<file path="src/rtl/dcache_controller.sv">
// Data cache sequencing controller: zero-stall hits, dirty-victim write-back
// and line refill over a single-outstanding request/ack memory port.
module dcache_controller (
  input  logic         clk_i,
  input  logic         rst_i,
  input  logic         cpu_req_i,
  input  logic         cpu_write_i,
  input  logic [31:0]  cpu_addr_i,
  input  logic [31:0]  cpu_data_i,
  output logic [31:0]  cpu_data_o,
  output logic         cpu_stall_o,
  output logic         sram_enable_o,
  output logic         sram_write_o,
  output logic [3:0]   sram_addr_o,
  output logic [24:0]  sram_tag_o,
  output logic [255:0] sram_data_o,
  input  logic         sram_hit_i,
  input  logic [24:0]  sram_tag_i,
  input  logic [255:0] sram_data_i,
  output logic         mem_enable_o,
  output logic         mem_write_o,
  output logic [31:0]  mem_addr_o,
  output logic [255:0] mem_data_o,
  input  logic         mem_ack_i,
  input  logic [255:0] mem_data_i
);

  typedef enum logic [2:0] {
    S_IDLE, S_MISS, S_WRITEBACK, S_REFILL, S_REFILL_DONE
  } state_t;

  state_t         state_q;
  logic [26:0]    req_q;       // latched {tag, index} of the missing access
  logic [255:0]   line_q;      // refilled line awaiting install
  logic           mem_en_q;
  logic           mem_we_q;
  logic [31:0]    mem_addr_q;
  logic [255:0]   mem_data_q;  // victim line for write-back

  logic [22:0]    cpu_tag;
  logic [3:0]     cpu_idx;
  logic [7:0]     cpu_bit;
  logic [255:0]   merged;
  logic           unused_addr;

  assign cpu_tag     = cpu_addr_i[31:9];
  assign cpu_idx     = cpu_addr_i[8:5];
  assign cpu_bit     = {cpu_addr_i[4:2], 5'b0};
  assign unused_addr = ^cpu_addr_i[1:0];

  always_comb begin
    merged = sram_data_i;
    merged[cpu_bit +: 32] = cpu_data_i;
  end

  // SRAM/CPU side is combinational so hits complete in the request cycle.
  always_comb begin
    cpu_data_o    = '0;
    cpu_stall_o   = 1'b0;
    sram_enable_o = 1'b0;
    sram_write_o  = 1'b0;
    sram_addr_o   = '0;
    sram_tag_o    = '0;
    sram_data_o   = '0;
    if (!rst_i) begin
      case (state_q)
        S_IDLE: begin
          if (cpu_req_i) begin
            sram_enable_o = 1'b1;
            sram_addr_o   = cpu_idx;
            sram_tag_o    = {1'b1, cpu_write_i, cpu_tag};
            if (sram_hit_i) begin
              if (cpu_write_i) begin
                sram_write_o = 1'b1;
                sram_data_o  = merged;
              end else begin
                cpu_data_o = sram_data_i[cpu_bit +: 32];
              end
            end else begin
              cpu_stall_o = 1'b1;
            end
          end
        end
        S_MISS: begin
          cpu_stall_o   = 1'b1;
          sram_enable_o = 1'b1;
          sram_addr_o   = req_q[3:0];
          sram_tag_o    = {2'b00, req_q[26:4]};
        end
        S_REFILL_DONE: begin
          cpu_stall_o   = 1'b1;
          sram_enable_o = 1'b1;
          sram_write_o  = 1'b1;
          sram_addr_o   = req_q[3:0];
          sram_tag_o    = {2'b10, req_q[26:4]};
          sram_data_o   = line_q;
        end
        default: cpu_stall_o = 1'b1;
      endcase
    end
  end

  assign mem_enable_o = mem_en_q & ~rst_i;
  assign mem_write_o  = mem_we_q & ~rst_i;
  assign mem_addr_o   = rst_i ? '0 : mem_addr_q;
  assign mem_data_o   = rst_i ? '0 : mem_data_q;

  always_ff @(posedge clk_i) begin
    if (rst_i) begin
      state_q    <= S_IDLE;
      req_q      <= '0;
      line_q     <= '0;
      mem_en_q   <= 1'b0;
      mem_we_q   <= 1'b0;
      mem_addr_q <= '0;
      mem_data_q <= '0;
    end else begin
      case (state_q)
        S_IDLE: begin
          if (cpu_req_i && !sram_hit_i) begin
            req_q   <= cpu_addr_i[31:5];
            state_q <= S_MISS;
          end
        end
        S_MISS: begin
          mem_en_q <= 1'b1;
          if (sram_tag_i[24] && sram_tag_i[23]) begin
            mem_we_q   <= 1'b1;
            mem_addr_q <= {sram_tag_i[22:0], req_q[3:0], 5'b0};
            mem_data_q <= sram_data_i;
            state_q    <= S_WRITEBACK;
          end else begin
            mem_we_q   <= 1'b0;
            mem_addr_q <= {req_q, 5'b0};
            state_q    <= S_REFILL;
          end
        end
        S_WRITEBACK: begin
          if (mem_ack_i) begin
            mem_we_q   <= 1'b0;
            mem_addr_q <= {req_q, 5'b0};
            state_q    <= S_REFILL;
          end
        end
        S_REFILL: begin
          if (mem_ack_i) begin
            line_q   <= mem_data_i;
            mem_en_q <= 1'b0;
            state_q  <= S_REFILL_DONE;
          end
        end
        S_REFILL_DONE: state_q <= S_IDLE;
        default:       state_q <= S_IDLE;
      endcase
    end
  end

endmodule

</file>
<file path="config.mk">
export PLATFORM = ihp-sg13g2
export DESIGN_NAME = dcache_controller
export DESIGN_NICKNAME = d
export VERILOG_FILES = /design/src/rtl/dcache_controller.sv
export SDC_FILE = /design/constraint.sdc
export NUM_CORES = 2
export LEC_CHECK = 0
export ABC_AREA = 1
export BUFFER_PORTS_ARGS = -buffer_cell sg13g2_buf_2
export CAP_MARGIN = 0
export CORE_MARGIN = 22
export CORE_UTILIZATION = 49
export DETAILED_ROUTE_END_ITERATION = 8
export HOLD_SLACK_MARGIN = 0.1
export PLACE_DENSITY = 0.79
export RECOVER_POWER = 100
export SYNTH_ARGS = -nofsm -noshare
export SYNTH_HDL_FRONTEND = slang
export SYNTH_SLANG_ARGS = --single-unit
</file>
<file path="constraint.sdc">
create_clock -name clk_i -period 1.08 [get_ports clk_i]
set_input_delay 0.054 -clock clk_i [delete_from_list [all_inputs] [get_ports clk_i]]
set_output_delay 0.054 -clock clk_i [all_outputs]
set_load 0.03 [all_outputs]
</file>
==> reports/results.tsv <==
stage	metric	value	unit
run_status	status	complete, but fails checks	
run_status	failing checks	fanout limit, setup timing	
floorplan	die height	411	µm
power_and_ir_drop	Max IR drop VDD	22.2	mV
global_route	total congestion overflow	0	
drt	first-pass detailed-route iteration total	6	
drt	routed wire length	417000	µm
power_and_ir_drop	Sw Ratio	0.287	
critical_path	crit path to	sram_data_o[127]	
finish	synthesis-to-finish area growth	65.2	%
critical_path	Worst Path Buf+Inv	6	
finish	non-filler cells, final	8132	
finish	share of cells above drive strength 1	0.293	
floorplan	Die Width	411	µm
power_and_ir_drop	PwrDens	684	nW/µm²
timing	Tightest Pin Transition	544	ps
clock_tree	CTS tree	built	
critical_path	worst r2r dst	mem_addr_q[29]	
yosys	yosys warns	1	
worst_hold_path	worst hold path class	in -> reg	
critical_path	CP max-delay cell	dfrbpq_2	
timing	final hold violations	0	
drt	DR vias	60644	
timing	max-slew violation count	0	
clock_tree	clk root buf	buf_16	
yosys	top-area cell type share of the netlist area	0.424	
finish	commonest cells after routing, fill and taps aside	buf_2 (1038), nand2_1 (979), o21ai_1 (721)	
clock_tree	H-tree depth	4	
timing	skew final	37.2	ps
drt	WL/cell	51.3	µm
clock_tree	number of clock sinks	571	
finish	Register Area	28000	µm²
yosys	Synth Flop Type	dfrbpq_1	
yosys	Area contributors post-synth	dfrbpq_1 (42%), nand2_1 (14%), a21oi_1 (12%)	
critical_path	CP startpoint kind	flip-flop	
floorplan	I/O pin total	1217	
clock_tree	Clk Latency, worst-skew pair	370	ps
critical_path	critical path class	reg -> out	
clock_tree	maximum buffer depth of the clock tree	3	
power_and_ir_drop	combinational share of power	0.271	
yosys	sequential share of the synthesized area	0.424	
timing	slew margin rel.	0.783	
placement	GP Congestion	0.662	
global_route	pin count of the biggest net entering global routing	17	
yosys	synthesized area per cell	12.9	µm²
yosys	synthesized flop and latch total	571	
yosys	Synth area leader	dfrbpq_1	
timing	Final min period	1770	ps
run	maxcap violations	0	
critical_path	slowest stage delay, CP	190	ps
finish	nets	8722	
placement	Port Buffer Count	1209	
drt	post-route ant nets	0	
power_and_ir_drop	Flop pwr share	0.444	
critical_path	Reg2Reg Launch Point	state_q[1]	
critical_path	delay-heaviest family, CP	buffers and inverters	
floorplan	Core Region	133000	µm²
critical_path	Worst Setup SP	state_q[1]	
placement	Placed Cells	7427	
timing	final setup vio count	1001	
global_route	vias in the first global route	51544	
finish	commonest non-fill, non-tap cell in the layout	buf_2	
timing	worst setup margin	-691	ps
finish	fill count	4193	
yosys	cell count after synthesis	5126	
timing	Worst Hold Margin	208	ps
power_and_ir_drop	Clock power frac	0.286	
timing	period utilization	1.64	
critical_path	R2R depth	12	
timing	Fmax achieved	565	MHz
drt	vias per inst	7.46	
timing	RSZ-0062 raised after global routing	true	
critical_path	Max FO, Critical Path	8	
floorplan	die area	169000	µm²
critical_path	critical path depth in cells	11	
global_route	first-pass GRT wire length	509000	µm
critical_path	Crit. End Element	output port	
yosys	Yosys cell types	25	
yosys	Mapped Area	66000	µm²
critical_path	critical path, cell by cell	nor2_2 > nand3_1 > nor3_2 > buf_8 > buf_16 > buf_16 > buf_16 > buf_16 > nand2_2 > a21oi_2 > buf_8	
critical_path	worst path arrival time	1720	ps
power_and_ir_drop	Pint	53.1	mW
global_route	GRT Resource Usage Total	0.282	
clock_tree	clock slew at reported path FFs	30	ps
floorplan	Rows	96	
placement	Final HPWL DP	254000	µm
clock_tree	TritonCTS Buffers	89	
floorplan	Tapcells	0	
critical_path	R2R Setup Slk	-630	ps
critical_path	CP most frequent cell	buf_16	
power_and_ir_drop	Sw Pwr	21.4	mW
drt	DRC	0	
timing	max-fanout violation count	2	
floorplan	starting density of the core	0.496	
power_and_ir_drop	Leak	2870	nW
global_route	antenna violations before repair	5	
drt	Initial DRC Count	11144	
finish	area occupied by multi-input gates	30800	µm²
critical_path	CP Data Required Time	1030	ps
power by group through the flow:
stage | Clock (mW) | Combinational, mW | Sequential [mW]
4_1_cts | 20.0 | 16.4 | 32.7
2_1_floorplan | 0 | 7.87 | 32.7
3_3_place_gp | 0 | 13.4 | 32.8
6_report | 21.3 | 20.2 | 33.1
5_1_grt | 21.5 | 20.3 | 33.1
3_5_place_dp | 0 | 13.7 | 32.9
per-layer routing:
layer | vias up | wire length, µm | GRT usage
Metal1 | 22220 | - | -
Metal2 | 27226 | 145000 | 0.604
Metal3 | 9557 | 155000 | 0.403
Metal4 | 1641 | 102000 | 0.139
Metal5 | - | 14300 | 0.0134
Yosys cell counts, types with 2 or more instances:
cell and number:
nand2_1 1256, a21oi_1 842, o21ai_1 721, inv_1 650, dfrbpq_1 571, nor2_1 311
buf_2 164, buf_1 141, nand3_1 124, buf_8 101, nor2b_1 78, buf_4 74
a22oi_1 32, nand4_1 21, inv_2 7, nor4_1 6, nand2_2 5, nor2_2 5
nor3_1 5, buf_16 4, a21o_1 3, nor3_2 2
flip-flops by register name, summed over array words and instances (netlist names):
name	count
line_q	256
mem_data_q	256
mem_addr_q	27
req_q	27
state_q	3
mem_en_q	1
mem_we_q	1
per-stage QoR:
step	worst slack [ps]	utilization	total power [mW]	area, µm²	TNS [ps]
global route	-777	0.819	74.9	109000	-429050
finish	-691	0.819	74.5	109000	-363280
CTS	-663	0.803	69.1	107000	-271980
floorplan	1.07	-	40.5	71500	0
global placement	-384	0.654	46.2	87000	-112690
detailed placement	-506	0.655	46.6	87100	-155690
worst min path at each step:
stage,start,to,slack [ps],cells after the start
6_report,sram_data_i[252],mem_data_q[252],210,4
5_1_grt,sram_tag_i[24],mem_data_q[2],150,6
4_1_cts,sram_data_i[73],mem_data_q[73],100,4
3_5_place_dp,mem_data_i[117],line_q[117],260,3
3_3_place_gp,mem_data_i[35],line_q[35],260,3
2_1_floorplan,sram_data_i[247],mem_data_q[247],190,2
timing repair:
item | in CTS | in global routing
hold endpoints to repair | 562 | 1
endpoints found under the setup margin | 880 | 1048
setup buffers | 14 | 36
resized for setup | 899 | 281
hold buffers | 563 | 1
pin swaps | 140 | 209
kinds of logic (layout without fill, tap and decap cells):
group                  Yosys count  count (layout)  synth area share
AOI/OAI and AO/OA             1598            1598             0.221
buffers and inverters         1142            3564             0.148
DFF                            571             571             0.424
other                            2             586          0.000220
and+or+nand+nor               1813            1813             0.207
tightest hold or removal path, cell delays in order:
cell	delay [ps]
buf_2	120
buf_1	150
o21ai_1	130
a21oi_1	40
cell type report:
| class | count | share of cell area |
|---|---|---|
| antenna | 10 | 0.000499 |
| clock buffer | 98 | 0.0408 |
| inverter | 658 | 0.0331 |
| multi-input combinational | 3411 | 0.283 |
| sequential | 571 | 0.257 |
| tie | 576 | 0.0383 |
| timing repair buffer | 2808 | 0.348 |
Power figures use the tool's default switching activity.
